### config.mk
export PLATFORM = ihp-sg13g2
export DESIGN_NAME = fetch_stage
export DESIGN_NICKNAME = d
export VERILOG_FILES = /design/src/rtl/fetch_stage.sv
export SDC_FILE = /design/constraint.sdc
export NUM_CORES = 1
export LEC_CHECK = 0
export CORE_AREA = 20 20 111 114
export DETAILED_ROUTE_END_ITERATION = 12
export DIE_AREA = 0 0 131 134
export DONT_BUFFER_PORTS = 1
export PLACE_DENSITY_LB_ADDON = 0.3
export SETUP_SLACK_MARGIN = 0.15
export SLEW_MARGIN = 15
export SYNTH_ARGS = -nofsm -noshare
export SYNTH_HDL_FRONTEND = slang
export SYNTH_SLANG_ARGS = --single-unit
### constraint.sdc
create_clock -name clk -period 2.7 [get_ports clk]
set_input_delay 0.675 -clock clk [delete_from_list [all_inputs] [get_ports clk]]
set_output_delay 0.675 -clock clk [all_outputs]
set_load 0.03 [all_outputs]
### src/rtl/fetch_stage.sv
// Instruction-fetch stage of the 8-bit pipelined core.
// Loads the PC from the reset vector, assembles one- and two-byte
// instructions, and drives the IF/ID pipeline register. A two-byte
// instruction (IMM_OPCODE) is held across one cycle while its immediate
// byte is fetched, which leaves a single bubble in IF/ID.
module fetch_stage #(
   parameter logic [7:0] NOP_INSTR      = 8'h00,
   parameter logic [3:0] IMM_OPCODE     = 4'd12,
   parameter logic [7:0] RESET_VEC_ADDR = 8'h00
) (
   input  logic       clk,
   input  logic       rst_n,
   output logic [7:0] imem_addr,
   input  logic [7:0] imem_data,
   input  logic       pc_en,
   input  logic       if_id_en,
   input  logic       flush,
   input  logic       BT,
   input  logic [7:0] branch_target,
   output logic [7:0] if_id_instr,
   output logic [7:0] if_id_imm,
   output logic [7:0] if_id_pc_plus1,
   output logic       if_id_valid,
   output logic [7:0] pc
);

   typedef enum logic [1:0] {
      ST_VEC = 2'd0,
      ST_RUN = 2'd1,
      ST_IMM = 2'd2
   } state_t;

   state_t     state_r, state_s;
   logic [7:0] pc_r, pc_s;
   logic [7:0] hold_r, hold_s;
   logic [7:0] instr_r, instr_s;
   logic [7:0] imm_r, imm_s;
   logic [7:0] pcp1_r, pcp1_s;
   logic       valid_r, valid_s;
   logic [7:0] imem_addr_s;
   logic [7:0] pc_plus1_s;

   assign pc_plus1_s = pc_r + 8'd1;   // 8-bit modulo: 0xFF wraps to 0x00

   // Next-state, next-PC and IF/ID load decisions; redirect beats stall beats advance.
   always_comb begin
      state_s     = state_r;
      pc_s        = pc_r;
      hold_s      = hold_r;
      instr_s     = instr_r;
      imm_s       = imm_r;
      pcp1_s      = pcp1_r;
      valid_s     = valid_r;
      imem_addr_s = pc_r;
      case (state_r)
         ST_VEC: begin
            // Reset-vector cycle: ignores enables and redirects, lasts one cycle.
            imem_addr_s = RESET_VEC_ADDR;
            pc_s        = imem_data;
            state_s     = ST_RUN;
            instr_s     = NOP_INSTR;
            imm_s       = 8'h00;
            valid_s     = 1'b0;
         end
         ST_RUN, ST_IMM: begin
            if (flush || BT) begin
               // Kill IF/ID and any half-fetched two-byte instruction.
               instr_s = NOP_INSTR;
               imm_s   = 8'h00;
               valid_s = 1'b0;
               hold_s  = 8'h00;
               state_s = ST_RUN;
               if (BT) begin
                  pc_s = branch_target;
               end else begin
                  pc_s = pc_r;
               end
            end else if (pc_en && if_id_en) begin
               if (state_r == ST_IMM) begin
                  // Second byte arrives: emit the assembled instruction.
                  instr_s = hold_r;
                  imm_s   = imem_data;
                  pcp1_s  = pc_plus1_s;
                  valid_s = 1'b1;
                  pc_s    = pc_plus1_s;
                  state_s = ST_RUN;
               end else if (imem_data[7:4] == IMM_OPCODE) begin
                  // First byte of a two-byte instruction: park it, bubble IF/ID.
                  hold_s  = imem_data;
                  pc_s    = pc_plus1_s;
                  state_s = ST_IMM;
                  instr_s = NOP_INSTR;
                  imm_s   = 8'h00;
                  valid_s = 1'b0;
               end else begin
                  instr_s = imem_data;
                  imm_s   = 8'h00;
                  pcp1_s  = pc_plus1_s;
                  valid_s = 1'b1;
                  pc_s    = pc_plus1_s;
               end
            end else begin
               // Stall: everything holds (defaults above).
               state_s = state_r;
            end
         end
         default: begin
            // Illegal encoding: recover through the reset-vector load.
            state_s = ST_VEC;
            instr_s = NOP_INSTR;
            imm_s   = 8'h00;
            valid_s = 1'b0;
            hold_s  = 8'h00;
         end
      endcase
   end

   // State, PC, hold byte and IF/ID register with asynchronous reset.
   always_ff @(posedge clk or negedge rst_n) begin
      if (!rst_n) begin
         state_r <= ST_VEC;
         pc_r    <= 8'h00;
         hold_r  <= 8'h00;
         instr_r <= NOP_INSTR;
         imm_r   <= 8'h00;
         pcp1_r  <= 8'h00;
         valid_r <= 1'b0;
      end else begin
         state_r <= state_s;
         pc_r    <= pc_s;
         hold_r  <= hold_s;
         instr_r <= instr_s;
         imm_r   <= imm_s;
         pcp1_r  <= pcp1_s;
         valid_r <= valid_s;
      end
   end

   assign imem_addr      = imem_addr_s;
   assign if_id_instr    = instr_r;
   assign if_id_imm      = imm_r;
   assign if_id_pc_plus1 = pcp1_r;
   assign if_id_valid    = valid_r;
   assign pc             = pc_r;

endmodule
==> results.yml, run 1 <==
critical_path:
  rrSetupSlack_ps: 1110
  reg2reg_launch_point: "state_r[1]"
  setup.worst_path.start_class: "flop"
  timing.setup.critical_path_class: "reg2out"
  worst_setup_path_end_kind: "output pin"
  crit_arrival_ps: 1160
  reg2reg_depth: 6
  crit_required_ps: 2030
  worst_path_maximum_fanout: 8
  crit-reg2reg-capture: "pc[0]"
cts:
  cts_tree: "done"
  clkTransAtPathRegs_ps: 40
  clock-root-buffer: "sg13g2_buf_4"
  cts_max_level: 3
  cts.repair_timing.setup_buffer_count: 0
  clk_latency_worst_skew_pair_ps: 240
  holdBufCountCts: 0
  number_of_instances_resized_during_post_cts_repair: 0
  tritoncts.num_buffers: 9
  sink_count_of_the_clock_tree: 43
  cts_max_path_buffers: 2
synth:
  synth_xor_area_frac: 0.0289
  synth.net_count: 259
  synth_seq_area_share: 0.523
  synth_seq_cells: 43
  netlist_area_um2: 4020
  largest_family_of_logic_cells_by_synthesized_area: "simple AND/OR/NAND/NOR gates"
  synth_compound_area_frac: 0.138
  share_of_cell_area_taken_by_muxes_after_synthesis: 0.0857
  syn_area_per_cell_um2: 17.0
  syn_inst: 237
  ys.warnings.count: 1
  synthSimpleGateAreaFrac: 0.164
  synth_cell_type_count: 25
timing:
  timing.fmax_ghz: 0.544
  period_needed_ps: 1840
  timing.setup.tns_ps: 0
  grt_setup_unrepaired: "no"
  timing_worst_slew_pin_value_ps: 372
  max_slew_headroom: 0.852
  finalClockSkew_ps: 7.17
  max_fanout_violation_count: 0
  hold_viol_final: 0
  maxSlewViolCount: 0
  layout_worst_path_cycle_share: 0.681
  setup-violations-final: 0
power_and_ir_drop:
  power.sequential.fraction: 0.699
  max-vdd-ir-drop_v: 0.00276
  switching_power_uw: 424
  switching_share: 0.258
  clock_power_share: 0.169
  power_density_of_the_placed_cells_nw_per_um2: 396
  leakagePower_uw: 0.272
  internal_power_uw: 1220
  proportion_of_power_drawn_by_combinational_gates: 0.133
global_routing:
  grt_pass1_wl_um: 12000
  grt_max_degree: 44
  grt_overflow_total: 0
  globalRouteTotalUtil: 0.0648
  number_of_antenna_violations_at_the_first_check_in_global_routing: 0
  number_of_global_route_vias_before_repair: 1654
run_status:
  result_of_the_run: "finished clean"
die:
  boundaryPins: 63
  core_region_area_um2: 8230
  initial_core_util: 0.489
  floorplan.die_area_um2: 17600
  core.rowCount: 24
  die-width_um: 131
  fp.dieH_um: 134
  tap-cell-count: 0
placement:
  port_buffers: 0
  detailed_place.area_um2: 3990
  gp_congestion: 0.525
  dpl.hpwl_um: 6350
route:
  vias: 1681
  routed_wire_length_per_instance_um: 32.5
  drt_pre_antenna_iters: 4
  ant_nets: 0
  via_per_inst: 6.67
  detailedRoute.firstIterationViolations: 136
  remaining_drc_errors: 0
  total_routed_length_um: 8190
final_layout:
  layout.cells.most_common: "sg13g2_dfrbpq_1"
  final_layout_size_suffix_gt1_frac: 0.0357
  area_delta_synth_final_pct: 3.02
  design.final.nets: 271
  most_frequent_cells_in_the_layout: "43 x sg13g2_dfrbpq_1, 33 x sg13g2_o21ai_1, 24 x sg13g2_inv_1"
  final_cell_area_um2: 4150
  insertedDiodeCount: 0
min_path:
  holdCritPathClass: "reg2reg"
  min_delay_path_depth: 1
  hold_path_startpoint: "hold_r[5]"
  min_to: "hold_r[5]"
run:
  max_cap_viol_count: 0
==> layout make-up <==
cell class	count	area, um2
inverter	19	103
clock inverter	5	27.2
sequential	43	2110
timing repair buffer	14	102
clock buffer	9	131
multi-input combinational	162	1680
fill	476	4080
==> critical path: stages, from the launching register on <==
cell and delay [ps]:
sg13g2_dfrbpq_1 250, sg13g2_buf_1 160, sg13g2_nor2_1 70, sg13g2_buf_1 170, sg13g2_nor2_1 290
==> cell usage after synthesis, drive strengths merged <==
| cell type | count | area share |
|---|---|---|
| dfrbpq | 43 | 0.52 |
| o21ai | 33 | 0.074 |
| inv | 19 | 0.026 |
| mux2 | 19 | 0.086 |
| nor2 | 19 | 0.034 |
| nand2 | 18 | 0.032 |
| nand3 | 15 | 0.034 |
| buf | 13 | 0.034 |
| a21oi | 10 | 0.023 |
| nor2b | 10 | 0.023 |
| a22oi | 9 | 0.024 |
| and2 | 4 | 0.0090 |
| xnor2 | 4 | 0.014 |
| xor2 | 4 | 0.014 |
| a21o | 3 | 0.0095 |
| and3 | 3 | 0.0095 |
| nor3 | 3 | 0.0068 |
| a221oi | 2 | 0.0072 |
| nor4 | 2 | 0.0054 |
| or2 | 2 | 0.0045 |
| and4 | 1 | 0.0036 |
| nand2b | 1 | 0.0023 |
==> kinds of logic (layout without fill, tap and decap cells) <==
group,count (synthesis),after routing
multiplexers,19,19
XOR/XNOR,8,8
flip-flops,43,43
AO/OA/AOI/OAI,57,57
AND/OR/NAND/NOR,78,78
buffers and inverters,32,47
==> power by group through the flow <==
stage | logic [uW] | registers (uW) | clock network (uW)
detailed placement | 220 | 1160 | 0
global placement | 212 | 1160 | 0
CTS | 220 | 1150 | 281
floorplan | 192 | 1130 | 0
global route | 238 | 1160 | 304
finish | 218 | 1150 | 277
==> worst max-delay path by stage <==
stage          slack (ps)  depth (start not counted)        from           end
2_1_floorplan        1070                          6          BT         pc[6]
3_3_place_gp          870                          6          BT         pc[0]
3_5_place_dp          840                          6          BT         pc[0]
4_1_cts               840                          4  state_r[0]  imem_addr[7]
5_1_grt               760                          4  state_r[0]  imem_addr[7]
6_report              860                          4  state_r[0]  imem_addr[7]
==> sequential cells by signal, indices dropped and copies added, names as in the netlist <==
| signal | count |
|---|---|
| hold_r | 8 |
| if_id_imm | 8 |
| if_id_instr | 8 |
| if_id_pc_plus1 | 8 |
| if_id_valid | 1 |
| pc | 8 |
| state_r | 2 |
==> layer usage <==
| metal | track usage | vias to the layer above | wire length, um | share of wire |
|---|---|---|---|---|
| Metal1 | - | 878 | - | - |
| Metal5 | 0 | - | 0 | 0 |
| Metal3 | 0.106 | 27 | 3830 | 0.47 |
| Metal2 | 0.160 | 776 | 4260 | 0.52 |
| Metal4 | 0 | 0 | 107 | 0.013 |
==> metrics by stage <==
stage	setup slack, ps	hold WS, ps	instances	utilization	power (uW)
floorplan	1070	257	237	-	1320
global placement	868	282	238	0.485	1370
detailed placement	840	274	238	0.485	1380
CTS	837	287	252	0.504	1650
global route	757	295	252	0.504	1700
finish	861	287	252	0.504	1640
Power figures use the tool's default switching activity.
==> run 2: changes to the inputs <==
==> constraint.sdc (replaced) <==
create_clock -name clk -period 1.72 [get_ports clk]
set_input_delay 0.43 -clock clk [delete_from_list [all_inputs] [get_ports clk]]
set_output_delay 0.43 -clock clk [all_outputs]
set_load 0.03 [all_outputs]
==> run 2 against run 1 <==
Compared with the run above:
- non-clock buffer count up 4
- combinational power up 66%
- first-iteration DRC count down 62%
- worst hold slack worse by 5.3 ps
- register-to-register slack worse by 780 ps
- utilization up 0.42 points
- sequential share of layout area down 0.42 points
- critical path depth unchanged
- count of clock-buffer cells in the layout unchanged
- final area up 0.83%
- global-route usage about the same
- final cell count up 1.6%
- largest power group unchanged
==> results.yml, run 2 (synthesized netlist as in run 1, its figures left out) <==
min_path:
  min_delay_path_depth: 1
  holdCritPathClass: "reg2reg"
cts:
  clock-root-buffer: "sg13g2_buf_4"
  cts_max_path_buffers: 2
  number_of_instances_resized_during_post_cts_repair: 0
  clk_latency_worst_skew_pair_ps: 240
  tritoncts.num_buffers: 9
  cts_tree: "done"
  holdBufCountCts: 0
  sink_count_of_the_clock_tree: 43
  cts.repair_timing.setup_buffer_count: 0
  clkTransAtPathRegs_ps: 50
  cts_max_level: 3
timing:
  period_needed_ps: 1540
  setup-violations-final: 0
  hold_viol_final: 0
  timing.fmax_ghz: 0.648
  max_fanout_violation_count: 0
  maxSlewViolCount: 0
  layout_worst_path_cycle_share: 0.898
  max_slew_headroom: 0.844
  timing_worst_slew_pin_value_ps: 391
  finalClockSkew_ps: 7.23
  timing.setup.tns_ps: 0
  grt_setup_unrepaired: "yes"
critical_path:
  reg2reg_depth: 6
  reg2reg_launch_point: "state_r[1]"
  critical-path-max-stage-delay_ps: 300
  critical_path.endpoint: "imem_addr[7]"
  cp_cell_sequence: "buf_2, nor2_1, buf_1, nor2_1"
  crit_arrival_ps: 1110
  setup.worst_path.start_class: "flop"
  worst_path_maximum_fanout: 8
  crit_required_ps: 1290
  crit-reg2reg-capture: "pc[6]"
  timing.setup.critical_path_class: "reg2out"
  worst_setup_path_end_kind: "output pin"
  rrSetupSlack_ps: 330
  timing.critical_path.mode_cell: "sg13g2_nor2_1"
  critPathLaunch: "state_r[1]"
  cpMaxStageDelayCell: "sg13g2_nor2_1"
final_layout:
  finish.cell_count_without_fillers: 256
  final_layout_size_suffix_gt1_frac: 0.0469
  most_frequent_cells_in_the_layout: "43 x sg13g2_dfrbpq_1, 33 x sg13g2_o21ai_1, 24 x sg13g2_inv_1"
  insertedDiodeCount: 0
  n_fill_cell: 458
  area_delta_synth_final_pct: 3.88
  final-seq-area_um2: 2110
  design.final.nets: 275
  layout.cells.most_common: "sg13g2_dfrbpq_1"
  multi_input_area_um2: 1680
route:
  via_per_inst: 6.48
  vias: 1659
  routed_wire_length_per_instance_um: 31.5
  drt_pre_antenna_iters: 4
  ant_nets: 0
  detailedRoute.firstIterationViolations: 52
  remaining_drc_errors: 0
  total_routed_length_um: 8080
die:
  boundaryPins: 63
  core_region_area_um2: 8230
  initial_core_util: 0.489
  tap-cell-count: 0
  core.rowCount: 24
  floorplan.die_area_um2: 17600
  fp.dieH_um: 134
  die-width_um: 131
placement:
  port_buffers: 0
  dpl.hpwl_um: 6220
  gp_congestion: 0.517
  placed_cells_incl_taps: 242
power_and_ir_drop:
  max-vdd-ir-drop_v: 0.00384
  leakagePower_uw: 0.273
  finalPower_uw: 2580
  power_density_of_the_placed_cells_nw_per_um2: 618
global_routing:
  globalRouteTotalUtil: 0.0652
  grt_pass1_wl_um: 12000
  number_of_antenna_violations_at_the_first_check_in_global_routing: 0
  number_of_global_route_vias_before_repair: 1696
  grt_max_degree: 44
  grt_overflow_total: 0
run_status:
  result_of_the_run: "finished clean"
run:
  max_cap_viol_count: 0
run 2: how the worst min path moves through the flow:
stage | from | endpoint | slack, ps
detailed placement | hold_r[4] | hold_r[4] | 270
global placement | hold_r[4] | hold_r[4] | 270
global route | rst_n | if_id_imm[7] | 280
CTS | hold_r[4] | hold_r[4] | 280
finish | hold_r[5] | hold_r[5] | 280
floorplan | hold_r[4] | hold_r[4] | 260
run 2: routing by layer:
layer	vias up	global-route usage	wire [um]
Metal1	882	-	-
Metal3	28	0.106	3820
Metal2	749	0.162	4170
Metal5	-	0	0
Metal4	0	0	87
run 2: worst max-delay path: cells and delay by family, from the launching register on:
family | cells | cell delay, ps
AND/OR/NAND/NOR | 2 | 360
buffers and inverters | 2 | 300
flip-flops | 1 | 220
run 2: final cells by class:
class                   instances  share of cell area
clock buffers                   9              0.0313
clock inverters                 5             0.00651
repair buffers                 18              0.0326
inverters                      19              0.0247
flip-flops and latches         43               0.504
multi-input cells             162               0.401
run 2: stage by stage:
| stage | worst slack (ps) | instance area [um2] | utilization | hold WS [ps] |
|---|---|---|---|---|
| final | 176 | 4180 | 0.508 | 281 |
| after global routing | 96.7 | 4180 | 0.508 | 276 |
| after CTS | 162 | 4180 | 0.508 | 282 |
| after detailed placement | 250 | 4020 | 0.489 | 269 |
| after global placement | 298 | 4020 | 0.489 | 268 |
| after floorplan | 333 | 4020 | - | 257 |
run 2: report_power, final:
part	switching, uW	internal (uW)	total [uW]
combinational	204	159	362
sequential	226	1560	1780
clock	234	201	435
total	664	1920	2580
==> run 3: changes to the inputs <==
--- a/config.mk
+++ b/config.mk
@@ -9,7 +9,7 @@
 export DETAILED_ROUTE_END_ITERATION = 12
 export DIE_AREA = 0 0 131 134
 export DONT_BUFFER_PORTS = 1
-export PLACE_DENSITY_LB_ADDON = 0.3
+export PLACE_DENSITY_LB_ADDON = 0.15
 export SETUP_SLACK_MARGIN = 0.15
 export SLEW_MARGIN = 15
 export SYNTH_ARGS = -nofsm -noshare
==> run 3 against run 2 <==
Compared with the run above:
- flip-flop and latch count stayed put
- non-clock buffer count is 1 higher
- die area stayed put
- sequential power hardly changed
- routed wire length is 1.9% higher
- critical path type unchanged
==> results.yml, run 3 (synthesized netlist as in run 1, its figures left out) <==
run_status:
  result_of_the_run: "finished clean"
timing:
  finalClockSkew_ps: 7.57
  maxSlewViolCount: 0
  timing.fmax_ghz: 0.696
  hold_viol_final: 0
  max_fanout_violation_count: 0
  grt_setup_unrepaired: "no"
  timing_worst_slew_pin_value_ps: 424
  post-route-worst-setup-slack_ps: 284
  max_slew_headroom: 0.831
  period_needed_ps: 1440
  timing.setup.tns_ps: 0
  setup-violations-final: 0
  layout_worst_path_cycle_share: 0.835
global_routing:
  grt_max_degree: 44
  grt_pass1_wl_um: 12300
  globalRouteTotalUtil: 0.0663
  grt_overflow_total: 0
  number_of_antenna_violations_at_the_first_check_in_global_routing: 0
  number_of_global_route_vias_before_repair: 1706
critical_path:
  setup.worst_path.start_class: "flop"
  reg2reg_launch_point: "state_r[1]"
  critPathLaunch: "state_r[1]"
  crit_required_ps: 1290
  crit_arrival_ps: 1010
  worst_setup_path_end_kind: "output pin"
  worst_path_maximum_fanout: 7
  timing.setup.critical_path_class: "reg2out"
final_layout:
  most_frequent_cells_in_the_layout: "43 x sg13g2_dfrbpq_1, 33 x sg13g2_o21ai_1, 24 x sg13g2_inv_1"
  area_delta_synth_final_pct: 3.97
  design.final.nets: 276
  finish.cell_count_without_fillers: 257
  final_cell_area_um2: 4180
  n_fill_cell: 479
  final_layout_size_suffix_gt1_frac: 0.0389
  layout.cells.most_common: "sg13g2_dfrbpq_1"
  insertedDiodeCount: 0
route:
  via_per_inst: 6.37
  detailedRoute.firstIterationViolations: 110
  drt_pre_antenna_iters: 4
  vias: 1636
  remaining_drc_errors: 0
  ant_nets: 0
  total_routed_length_um: 8230
  routed_wire_length_per_instance_um: 32.0
cts:
  cts_max_path_buffers: 2
  clkTransAtPathRegs_ps: 40
  tritoncts.num_buffers: 9
  cts_tree: "done"
  cts.repair_timing.setup_buffer_count: 0
  sink_count_of_the_clock_tree: 43
  number_of_instances_resized_during_post_cts_repair: 0
  holdBufCountCts: 0
  cts_max_level: 3
  clock-root-buffer: "sg13g2_buf_4"
  clk_latency_worst_skew_pair_ps: 230
power_and_ir_drop:
  max-vdd-ir-drop_v: 0.00309
  switching_share: 0.256
  clock_power_share: 0.167
  proportion_of_power_drawn_by_combinational_gates: 0.145
  internal_power_uw: 1920
  power.sequential.fraction: 0.688
  leakagePower_uw: 0.269
  power_density_of_the_placed_cells_nw_per_um2: 616
  switching_power_uw: 659
placement:
  placed_cells_incl_taps: 243
  dpl.hpwl_um: 6360
  port_buffers: 0
  gp_congestion: 0.505
  place_worst_setup_slack_ps: 251
  detailed_place.area_um2: 4030
die:
  fp.dieH_um: 134
  tap-cell-count: 0
  core_region_area_um2: 8230
  core.rowCount: 24
  initial_core_util: 0.489
  boundaryPins: 63
  floorplan.die_area_um2: 17600
  die-width_um: 131
run:
  max_cap_viol_count: 0
min_path:
  hold_path_startpoint: "hold_r[5]"
  holdCritPathClass: "reg2reg"
## run 3: cell count changes in the layout (fill, tap and decap cells not counted), sizes merged
cell,change
buf,+1
## run 3: power by group through the flow
| stage | Sequential [uW] | Clock [uW] | Combinational [uW] |
|---|---|---|---|
| after floorplan | 1780 | 0 | 302 |
| after global placement | 1800 | 0 | 373 |
| after detailed placement | 1800 | 0 | 376 |
| after CTS | 1780 | 444 | 377 |
| after global routing | 1800 | 475 | 409 |
| final | 1770 | 430 | 374 |
## run 3: layout make-up
class	count	area [um2]	area share
repair buffers	19	140	0.0334
multi-input cells	162	1680	0.401
clock inverters	5	27.2	0.00650
inverters	19	103	0.0247
flip-flops and latches	43	2110	0.503
clock buffers	9	131	0.0312
## run 3: critical path, cell delays in order, from the launching register on
cell and delay [ps]:
sg13g2_dfrbpq_1 250, sg13g2_nor2_1 100, sg13g2_buf_1 160, sg13g2_nor2_1 270
## run 3: through the flow
step	hold slack, ps	util	total power [uW]
5_1_grt	277	0.508	2680
6_report	277	0.508	2580
4_1_cts	281	0.508	2600
3_5_place_dp	268	0.489	2180
3_3_place_gp	266	0.489	2170
2_1_floorplan	257	-	2080
## run 3: final timing paths
kind                                      to  slack, ps  cells past startpoint
max in group asynchronous  if_id_pc_plus1[2]       1390                      0
max reg2reg                   if_id_instr[7]        330                      6
min in group asynchronous     if_id_instr[5]        290                      0
max                             imem_addr[2]        280                      3
min reg2reg                        hold_r[5]        280                      1
min                                hold_r[5]        280                      1
## run 3: metal layers
| layer | wire (um) | GRT usage | up-vias |
|---|---|---|---|
| Metal1 | - | - | 881 |
| Metal2 | 4260 | 0.166 | 741 |
| Metal3 | 3870 | 0.106 | 14 |
| Metal4 | 101 | 0.000824 | 0 |
| Metal5 | 0 | 0 | - |
